**src/rtl/hazard_ctrl.sv**
```systemverilog
// Pipeline hazard controller: load-use stall, memory-wait hold, branch flush and
// registered operand-forwarding selects for a 5-stage in-order pipeline.
module hazard_ctrl (
    input  logic       clk,
    input  logic       rst,
    input  logic [4:0] id_rs1,
    input  logic [4:0] id_rs2,
    input  logic       id_use_rs1,
    input  logic       id_use_rs2,
    input  logic [4:0] ex_wreg,
    input  logic       ex_regwrite,
    input  logic       ex_is_load,
    input  logic [4:0] mem_wreg,
    input  logic       mem_regwrite,
    input  logic [4:0] wb_wreg,
    input  logic       wb_regwrite,
    input  logic       branch_taken,
    input  logic       dmem_busy,
    output logic       pc_keep,
    output logic       ifid_keep,
    output logic       ifid_nop,
    output logic       idex_keep,
    output logic       idex_nop,
    output logic       exmem_keep,
    output logic [1:0] fwd_ex_pyc,
    output logic [1:0] fwd_mem_pyc,
    output logic [1:0] fwd_wb_pyc,
    output logic [1:0] fwd_load_pyc,
    output logic [1:0] state
);

    typedef enum logic [1:0] {
        StRun       = 2'd0,
        StLoadStall = 2'd1,
        StMemWait   = 2'd2,
        StFlush     = 2'd3
    } state_e;

    state_e     state_q, state_d;
    logic [1:0] fwd_ex_q, fwd_mem_q, fwd_wb_q, fwd_load_q;

    logic [1:0] ex_hit, mem_hit, wb_hit;
    logic [1:0] lu_bits, ex_fwd, mem_fwd, wb_fwd;
    logic       lu, lu_stall;

    // Bit 1 = rs1, bit 0 = rs2; x0 never matches.
    assign ex_hit  = {id_use_rs1 & (id_rs1 == ex_wreg), id_use_rs2 & (id_rs2 == ex_wreg)}
                     & {2{ex_wreg != 5'd0}};
    assign mem_hit = {id_use_rs1 & (id_rs1 == mem_wreg), id_use_rs2 & (id_rs2 == mem_wreg)}
                     & {2{mem_regwrite & (mem_wreg != 5'd0)}};
    assign wb_hit  = {id_use_rs1 & (id_rs1 == wb_wreg), id_use_rs2 & (id_rs2 == wb_wreg)}
                     & {2{wb_regwrite & (wb_wreg != 5'd0)}};

    assign lu_bits = ex_hit & {2{ex_is_load & ex_regwrite}};
    assign lu      = |lu_bits;
    assign ex_fwd  = ex_hit & {2{ex_regwrite & ~ex_is_load}};
    assign mem_fwd = mem_hit & ~ex_fwd;
    assign wb_fwd  = wb_hit & ~ex_fwd & ~mem_hit;

    always_comb begin
        pc_keep    = 1'b0;
        ifid_keep  = 1'b0;
        ifid_nop   = 1'b0;
        idex_keep  = 1'b0;
        idex_nop   = 1'b0;
        exmem_keep = 1'b0;
        lu_stall   = 1'b0;
        state_d    = StRun;
        if (!rst) begin
            state_d = StRun;
        end else if (branch_taken) begin
            ifid_nop = 1'b1;
            idex_nop = 1'b1;
            state_d  = StFlush;
        end else if (dmem_busy) begin
            pc_keep    = 1'b1;
            ifid_keep  = 1'b1;
            idex_keep  = 1'b1;
            exmem_keep = 1'b1;
            state_d    = StMemWait;
        end else begin
            case (state_q)
                StRun: begin
                    if (lu) begin
                        pc_keep   = 1'b1;
                        ifid_keep = 1'b1;
                        idex_nop  = 1'b1;
                        lu_stall  = 1'b1;
                        state_d   = StLoadStall;
                    end
                end
                StLoadStall: state_d = StRun;
                StMemWait:   state_d = StRun;
                // Wrong-path fetch still in flight; any load-use match is spurious.
                StFlush: begin
                    ifid_nop = 1'b1;
                    state_d  = StRun;
                end
                default:     state_d = StRun;
            endcase
        end
    end

    always_ff @(posedge clk or negedge rst) begin
        if (!rst) begin
            state_q    <= StRun;
            fwd_ex_q   <= 2'b00;
            fwd_mem_q  <= 2'b00;
            fwd_wb_q   <= 2'b00;
            fwd_load_q <= 2'b00;
        end else begin
            state_q <= state_d;
            if (idex_nop) begin
                fwd_ex_q   <= 2'b00;
                fwd_mem_q  <= 2'b00;
                fwd_wb_q   <= 2'b00;
                fwd_load_q <= lu_stall ? lu_bits : 2'b00;
            end else if (!idex_keep) begin
                fwd_ex_q   <= ex_fwd;
                fwd_mem_q  <= mem_fwd;
                fwd_wb_q   <= wb_fwd;
                fwd_load_q <= 2'b00;
            end
        end
    end

    assign state        = state_q;
    assign fwd_ex_pyc   = fwd_ex_q;
    assign fwd_mem_pyc  = fwd_mem_q;
    assign fwd_wb_pyc   = fwd_wb_q;
    assign fwd_load_pyc = fwd_load_q;

endmodule

```
**config.mk**
```make
export PLATFORM = asap7
export DESIGN_NAME = hazard_ctrl
export DESIGN_NICKNAME = d
export VERILOG_FILES = /design/src/rtl/hazard_ctrl.sv
export SDC_FILE = /design/constraint.sdc
export NUM_CORES = 1
export LEC_CHECK = 0
export ABC_AREA = 1
export BUFFER_PORTS_ARGS = -buffer_cell BUFx2_ASAP7_75t_R
export CAP_MARGIN = 20
export CORE_MARGIN = 1
export CORE_UTILIZATION = 30
export CORNER = BC
export CTS_CLUSTER_DIAMETER = 5
export DETAILED_ROUTE_END_ITERATION = 6
export PLACE_DENSITY = 0.59
export SLEW_MARGIN = 10
export SYNTH_ARGS = -nofsm -noshare
export SYNTH_HDL_FRONTEND = slang
export SYNTH_SLANG_ARGS = --single-unit
```
**constraint.sdc**
```tcl
# times in ps, capacitances in fF
create_clock -name clk -period 230 [get_ports clk]
set_input_delay 34.5 -clock clk [delete_from_list [all_inputs] [get_ports clk]]
set_output_delay 34.5 -clock clk [all_outputs]
set_load 2 [all_outputs]
```
==> summary.txt, run 1 <==
CP required = 196 ps
FF+latch count, synth = 10
Root buf cell = BUFx2
Final number of max-transition violations = 0
First-pass GRT wire length = 608 um
Die area = 95.4 sq um
Hold Slack = 6.53 ps
Worst r2r src = state[1]$_DFF_PN0_
Clock tree buffer depth = 2
WS Path Type = in -> out
CTS tree = done
Reg2Reg Depth = 6
Layout area overhead = 33.3%
Asr flop ratio synth = 100%
Top-count cell post-synth = INVx1
Max Freq = 4930 MHz
Crit start category = primary input
Largest net degree at the start of global routing = 15
Worst slew pin tran = 43.0 ps
Core area = 58.4 sq um
Largest cells by area after synthesis = DFFASRHQNx1, NAND2x1, XOR2x2
Post-Synthesis Cells = 144
Avg Synthesized Cell Area = 0.126 sq um
Distinct cells, synth = 28
P per Cell Area = 8070 nW/um^2
Die height = 9.77 um
Nets@finish = 242
GRT Total Usage = 4.88%
Clock Latency Late Sink = 29 ps
Worst Path Max Fanout = 3
HP Class = in -> async
Slew headroom = 86.6%
Vias in the first global route = 1383
Final Hold Fails = 0
DRC violation count after routing = 0
IO Port Bufs = 50
Drt via density = 5.09
I/O pins = 51
Wire length per cell = 1.38 um
Via count = 1334
RR Endpoint = fwd_ex_pyc[1]$_DFFE_PN0P_
Most frequent cells after synthesis = INVx1, NAND2x1, DFFASRHQNx1, XOR2x2, XNOR2x2
Tmin final = 203 ps
Final WL = 362 um
Drt pass-1 iters = 3
Clock sink total = 10
Critical Path End = idex_nop
Placer Congestion = 0.496
Status = finished, final reports clean
Yosys warns = 1
Rows = 28
Critical Path End Type = primary output
Setup Skew = 0.604 ps
Worst vdd ir = 1.20 mV
Share of post-route cells with drive strength above 1 = 47.1%
Post-CTS resize count = 0
Synth top area share = 20.9%
H-tree lvl count = 1
Max cap viols = 0
Crit path arrival time = 168 ps
GRT overflow = 0
Post-synthesis sequential area ratio = 20.9%
ANT nets after route = 0
# hold bufs at CTS = 0
Initial DRC Count = 15
Total power = 195 uW
DP HPWL = 331 um
Final worst-path cycle share = 88.2%
Fill cell count = 333
Clock buffer count from CTS = 3
Initial core utilization = 31.0%
FF-to-FF setup slack = 89 ps
Ys flop type = DFFASRHQNx1
Ant. Diodes = 0
Synth area leader = DFFASRHQNx1
Die X = 9.77 um
Post-Syn Area = 18.1 sq um
Crit. Startpoint = ex_wreg[2]
Final setup vio count = 0
Setup_tns = 0 ps
RSZ-0062 raised after global routing = no
P_leak = 14.4 nW
Post-CTS Setup Inserts = 0
CTS clock-pin slew for the worst setup and hold paths = 16 ps
-- per-stage QoR --
step,worst slack [ps],area [sq um],cells,utilization [%]
5_1_grt,18.8,24.1,262,41.3
4_1_cts,26.5,24.1,262,41.3
2_1_floorplan,50.2,18.5,153,-
3_3_place_gp,27.3,23.7,258,40.7
6_report,27.1,24.1,262,41.3
3_5_place_dp,26.7,23.7,258,40.7
-- worst max-delay path, cell delays in order --
cell and delay (ps):
BUFx2 18, XNOR2x1 18, NAND2x1 13, NOR2x1 12
NAND3x1 17, AOI21x1 15, NAND2x1 12, AOI21x1 9
BUFx2 17
-- cells in the final DEF (no fill, tap or decap), types with 5 or more instances in the layout --
cell type	count
NAND3x1	6
DFFASRHQNx1	10
TIEHIx1	10
OR2x2	5
BUFx2	53
XNOR2x1	7
NAND2x1	20
XOR2x2	10
NOR2x1	7
XNOR2x2	9
INVx1	21
OAI21x1	7
-- sequential cells by signal, summed over array words and instances, names as in the netlist --
signal        cells
fwd_ex_pyc        2
fwd_load_pyc      2
fwd_mem_pyc       2
fwd_wb_pyc        2
state             2
-- how the worst min path moves through the flow --
| stage | startpoint | to | slack (ps) | cells past startpoint |
|---|---|---|---|---|
| floorplan | rst | fwd_ex_pyc[0]$_DFFE_PN0P_ | 18 | 0 |
| global placement | rst | fwd_wb_pyc[1]$_DFFE_PN0P_ | 39 | 1 |
| detailed placement | rst | fwd_wb_pyc[1]$_DFFE_PN0P_ | 39 | 1 |
| CTS | rst | fwd_wb_pyc[1]$_DFFE_PN0P_ | 7 | 1 |
| global route | rst | fwd_mem_pyc[0]$_DFFE_PN0P_ | 6 | 1 |
| finish | rst | fwd_wb_pyc[1]$_DFFE_PN0P_ | 7 | 1 |
-- power breakdown --
group / internal, mW / total (mW) / switching, mW / leakage [nW]
Sequential: 0.0390 / 0.0397 / 0.000635 / 1.02
Clock: 0.0369 / 0.0602 / 0.0233 / 0.283
Combinational: 0.0484 / 0.0949 / 0.0465 / 13.1
Total: 0.124 / 0.195 / 0.0705 / 14.4
-- cell type report --
| class | instances | area (sq um) | share of cell area, % |
|---|---|---|---|
| Timing Repair Buffer | 52 | 3.82 | 15.8 |
| Inverter | 23 | 1.05 | 4.35 |
| Sequential cell | 10 | 3.79 | 15.7 |
| Clock buffer | 4 | 0.394 | 1.63 |
| Multi-Input combinational cell | 107 | 13.0 | 53.9 |
| Tap cell | 56 | 1.63 | 6.77 |
| Tie cell | 10 | 0.437 | 1.81 |
-- kinds of logic after synthesis --
family          synth area share (%)
other cells                    0.242
xor+xnor                        23.6
compound gates                  12.4
flops                           20.9
simple gates                    35.8
buf+inv                         7.00
-- routing by layer --
layer	vias up	global-route usage [%]	wire, um
M1	554	-	-
M7	-	0	0
M6	0	0	0
M3	69	9.19	160
M2	689	10.5	147
M5	0	1.97	18
M4	22	2.30	36
Power figures use the tool's default switching activity.
==> run 2, diff against run 1 <==
--- a/config.mk
+++ b/config.mk
@@ -6,9 +6,10 @@
 export NUM_CORES = 1
 export LEC_CHECK = 0
 export ABC_AREA = 1
+export ABC_CLOCK_PERIOD_IN_PS = 230
 export BUFFER_PORTS_ARGS = -buffer_cell BUFx2_ASAP7_75t_R
 export CAP_MARGIN = 20
-export CORE_MARGIN = 1
+export CORE_MARGIN = 2.5
 export CORE_UTILIZATION = 30
 export CORNER = BC
 export CTS_CLUSTER_DIAMETER = 5
==> run 2 against run 1 <==
Combinational power barely moved. Maximum frequency increased by 0.13%. Critical path type unchanged. Cell count fell by 0.38%. Largest cell class unchanged. Core utilization is 0.30 points lower. First-iteration DRC count rose to 2.6 times the previous value. Global-route usage decreased by 1.6 points. Clock power fell by 38%.
==> summary.txt, run 2 (synthesis results as in run 1) <==
Setup_tns = 0 ps
Dpl ws = 26.5 ps
Status = finished, final reports clean
Worst vdd ir = 1.20 mV
Placer Congestion = 0.519
Fill cell count = 310
Top delay family on crit path = simple AND/OR/NAND/NOR gates
Tmin final = 203 ps
ANT nets after route = 0
Part of the power in combinational logic = 55.2%
GRT Total Usage = 3.27%
Crit path arrival time = 168 ps
Clock sink total = 10
Nets@finish = 242
Rows = 28
Drt pass-1 iters = 2
CP required = 196 ps
GRT overflow = 0
Clock tree buffer depth = 2
Sw Share = 39.0%
P per Cell Area = 7190 nW/um^2
Max Freq = 4940 MHz
DP HPWL = 404 um
Cells along the critical path = BUFx2 -> XNOR2x1 -> NAND2x1 -> NOR2x1 -> NAND3x1 -> AOI21x1 -> NAND2x1 -> AOI21x1 -> BUFx2
Final setup vio count = 0
Clock Latency Late Sink = 28 ps
Final number of max-transition violations = 0
Wire length per cell = 1.67 um
Worst Path Max Fanout = 3
RSZ-0062 raised after global routing = no
Initial DRC Count = 39
Initial core utilization = 31.0%
Final WS setup = 27.4 ps
Worst slew pin tran = 44.3 ps
Final WL = 436 um
# hold bufs at CTS = 0
Largest net degree at the start of global routing = 15
DRC violation count after routing = 0
CTS clock-pin slew for the worst setup and hold paths = 13 ps
Ant. Diodes = 0
FF-to-FF setup slack = 90 ps
Commonest non-fill, non-tap cells in the layout = BUFx2, INVx1, NAND2x1
Core area = 58.4 sq um
Root buf cell = BUFx2
Critical Path End Type = primary output
Die X = 12.8 um
Total power = 172 uW
CP max-delay cell = XNOR2x1
Int Pwr = 105 uW
Drt via density = 5.10
Die height = 12.8 um
Sequential group share of total power = 23.1%
Slew headroom = 86.1%
Crit start category = primary input
Vias in the first global route = 1291
Final Hold Fails = 0
Post-CTS Setup Inserts = 0
IO Port Bufs = 50
Clock share of power = 21.7%
Final worst-path cycle share = 88.1%
First-pass GRT wire length = 681 um
Sw Pwr = 67.3 uW
Share of post-route cells with drive strength above 1 = 46.8%
Reg2Reg Depth = 6
RR Endpoint = fwd_mem_pyc[0]$_DFFE_PN0P_
Setup Skew = 1.17 ps
Via count = 1331
H-tree lvl count = 1
Clock buffer count from CTS = 3
WS Path Type = in -> out
CTS tree = done
Commonest non-fill, non-tap cell in the layout = BUFx2
CP Buf/Inv Count = 2
P_leak = 14.2 nW
HP Class = in -> async
Die area = 163 sq um
CP max stage delay = 18 ps
Max cap viols = 0
Post-CTS resize count = 0
Worst r2r src = state[1]$_DFF_PN0_
Layout area overhead = 32.3%
I/O pins = 51
run 2: worst register-to-register path, stage delays in order, from the launching register on:
cell and delay [ps]:
DFFASRHQNx1 44, NAND2x1 15, AOI21x1 14, NAND2x1 12, AOI21x1 10, BUFx3 21, OAI21x1 11
run 2: layer usage:
layer	track usage (%)	wire [um]	up-vias	part of all wire (%)
M1	-	-	554	-
M2	6.77	165	685	38
M3	5.46	175	72	40
M4	2.81	70	20	16
M5	1.16	24	0	5.5
M6	0	0	0	0
M7	0	0	-	0
run 2: worst max-delay path by stage:
stage / start / to / slack, ps / cells after the start
5_1_grt: ex_wreg[3] / idex_nop / 20 / 10
4_1_cts: ex_wreg[3] / idex_nop / 26 / 9
3_5_place_dp: ex_wreg[3] / idex_nop / 26 / 9
2_1_floorplan: id_use_rs1 / pc_keep / 50 / 8
3_3_place_gp: ex_wreg[3] / idex_nop / 27 / 9
6_report: ex_wreg[2] / idex_nop / 27 / 9
run 2: metrics by stage:
stage	cells	instance area, sq um	util [%]	hold WS (ps)
floorplan	153	18.5	-	17.6
global placement	258	23.7	40.7	39.1
detailed placement	258	23.7	40.7	39.1
CTS	261	24.0	41.0	8.35
global route	261	24.0	41.0	7.45
finish	261	24.0	41.0	8.61
run 2: layout make-up:
cell class	instances	area (sq um)	share of cell area [%]
Tap cell	56	1.63	6.82
Timing Repair Buffer	52	3.82	15.9
Clock buffer	3	0.219	0.913
Tie cell	10	0.437	1.83
Multi-Input combinational cell	107	13.0	54.3
Sequential cell	10	3.79	15.8
Inverter	23	1.05	4.38
run 2: power by group through the flow:
| stage | combinational (mW) | sequential [mW] | clock (mW) |
|---|---|---|---|
| after detailed placement | 0.0960 | 0.0407 | 0 |
| after floorplan | 0.0631 | 0.0406 | 0 |
| after global routing | 0.0997 | 0.0398 | 0.0407 |
| final | 0.0951 | 0.0398 | 0.0374 |
| after global placement | 0.0958 | 0.0407 | 0 |
| after CTS | 0.0962 | 0.0397 | 0.0383 |
==> run 3, diff against run 2 <==
--- a/config.mk
+++ b/config.mk
@@ -10,11 +10,11 @@
 export BUFFER_PORTS_ARGS = -buffer_cell BUFx2_ASAP7_75t_R
 export CAP_MARGIN = 20
 export CORE_MARGIN = 2.5
-export CORE_UTILIZATION = 30
+export CORE_UTILIZATION = 44
 export CORNER = BC
 export CTS_CLUSTER_DIAMETER = 5
 export DETAILED_ROUTE_END_ITERATION = 6
-export PLACE_DENSITY = 0.59
+export PLACE_DENSITY = 0.77
 export SLEW_MARGIN = 10
 export SYNTH_ARGS = -nofsm -noshare
 export SYNTH_HDL_FRONTEND = slang
==> run 3 against run 2 <==
Cell count decreased by 3.8%. Clock skew is 0.59 ps higher. Combinational power hardly changed. Largest cell class unchanged. Highest routed layer unchanged.
==> summary.txt, run 3 (synthesis results as in run 1) <==
Status = finished, final reports clean
Die area = 130 sq um
Root buf cell = BUFx2
Commonest non-fill, non-tap cell in the layout = BUFx2
Die height = 11.4 um
Int Pwr = 105 uW
IO Port Bufs = 50
Rows = 23
Tmin final = 204 ps
# hold bufs at CTS = 0
Layout area overhead = 30.7%
WS Path Type = in -> out
Initial DRC Count = 13
Share of post-route cells with drive strength above 1 = 46.8%
HP Class = in -> async
H-tree lvl count = 1
Hold Slack = 8.70 ps
RR Endpoint = fwd_wb_pyc[0]$_DFFE_PN0P_
CTS clock-pin slew for the worst setup and hold paths = 13 ps
Worst slew pin tran = 42.3 ps
Commonest non-fill, non-tap cells in the layout = BUFx2, INVx1, NAND2x1
Largest net degree at the start of global routing = 15
Max cap viols = 0
Vias in the first global route = 1330
Final WL = 426 um
Clock buffer count from CTS = 3
I/O pins = 51
GRT Total Usage = 3.94%
Crit start category = primary input
Critical Path End Type = primary output
CTS tree = done
Final worst-path cycle share = 88.8%
Fin cells = 251
Ant. Diodes = 0
Slew headroom = 86.8%
Clock Latency Late Sink = 28 ps
Sw Pwr = 67.8 uW
CP required = 196 ps
RSZ-0062 raised after global routing = no
Core area = 39.6 sq um
FF-to-FF setup slack = 85 ps
Sw Share = 39.2%
Sequential group share of total power = 23.0%
Max Freq = 4890 MHz
Post-CTS resize count = 0
P_leak = 14.2 nW
Initial core utilization = 45.8%
Nets@finish = 242
Final setup vio count = 0
Final number of max-transition violations = 0
Worst Path Max Fanout = 3
Clock sink total = 10
Die X = 11.4 um
Wire length per cell = 1.70 um
Via count = 1339
Worst r2r src = state[1]$_DFF_PN0_
Part of the power in combinational logic = 55.2%
Post-CTS Setup Inserts = 0
GRT overflow = 0
Crit path arrival time = 170 ps
Drt via density = 5.33
Drt pass-1 iters = 3
Setup Skew = 1.76 ps
Reg2Reg Depth = 6
Clock share of power = 21.8%
Clock tree buffer depth = 2
Setup_tns = 0 ps
First-pass GRT wire length = 665 um
P per Cell Area = 7300 nW/um^2
Placer Congestion = 0.522
Fin util = 59.8%
Final Hold Fails = 0
Crit. Startpoint = ex_wreg[2]
Placed cells = 248
DRC violation count after routing = 0
Worst vdd ir = 1.98 mV
ANT nets after route = 0
DP HPWL = 399 um
run 3: cell counts in the layout (fill, tap and decap cells not counted):
No cell type changed its count.
run 3: final cells by class:
class / instances / area (sq um)
timing repair buffer: 52 / 3.82
multi-input combinational: 107 / 13.0
clock buffer: 3 / 0.219
tie: 10 / 0.437
sequential: 10 / 3.79
tap: 46 / 1.34
inverter: 23 / 1.05
fill: 236 / 15.9
run 3: power groups by stage:
stage	combinational, mW	clock (mW)	sequential (mW)
global route	0.0995	0.0408	0.0398
floorplan	0.0631	0	0.0406
detailed placement	0.0959	0	0.0407
global placement	0.0952	0	0.0406
finish	0.0954	0.0377	0.0398
CTS	0.0959	0.0383	0.0398
run 3: through the flow:
stage | setup WS (ps) | total power, mW | area (sq um)
floorplan | 50.2 | 0.104 | 18.5
global placement | 27.7 | 0.136 | 23.4
detailed placement | 26.3 | 0.137 | 23.4
CTS | 26.3 | 0.174 | 23.7
global route | 17.6 | 0.180 | 23.7
finish | 25.7 | 0.173 | 23.7
run 3: worst max-delay path by stage:
stage / to / depth (start not counted)
4_1_cts: idex_nop / 9
6_report: idex_nop / 9
3_5_place_dp: idex_nop / 9
2_1_floorplan: pc_keep / 8
3_3_place_gp: idex_nop / 9
5_1_grt: idex_nop / 9
run 3: critical path: stages:
cell	delay [ps]
BUFx2	18
XNOR2x1	18
NAND2x1	13
NOR2x1	12
NAND3x1	17
AOI21x1	15
NAND2x1	13
AOI21x1	10
BUFx2	18
run 3: per-layer routing:
metal / share of wire [%] / routed length (um) / track usage, % / up-vias
M1: - / - / - / 554
M2: 40 / 169 / 7.85 / 692
M7: 0 / 0 / 0 / -
M4: 17 / 71 / 3.47 / 13
M6: 0 / 0 / 0 / 0
M5: 4.5 / 19 / 1.71 / 0
M3: 39 / 165 / 6.53 / 80
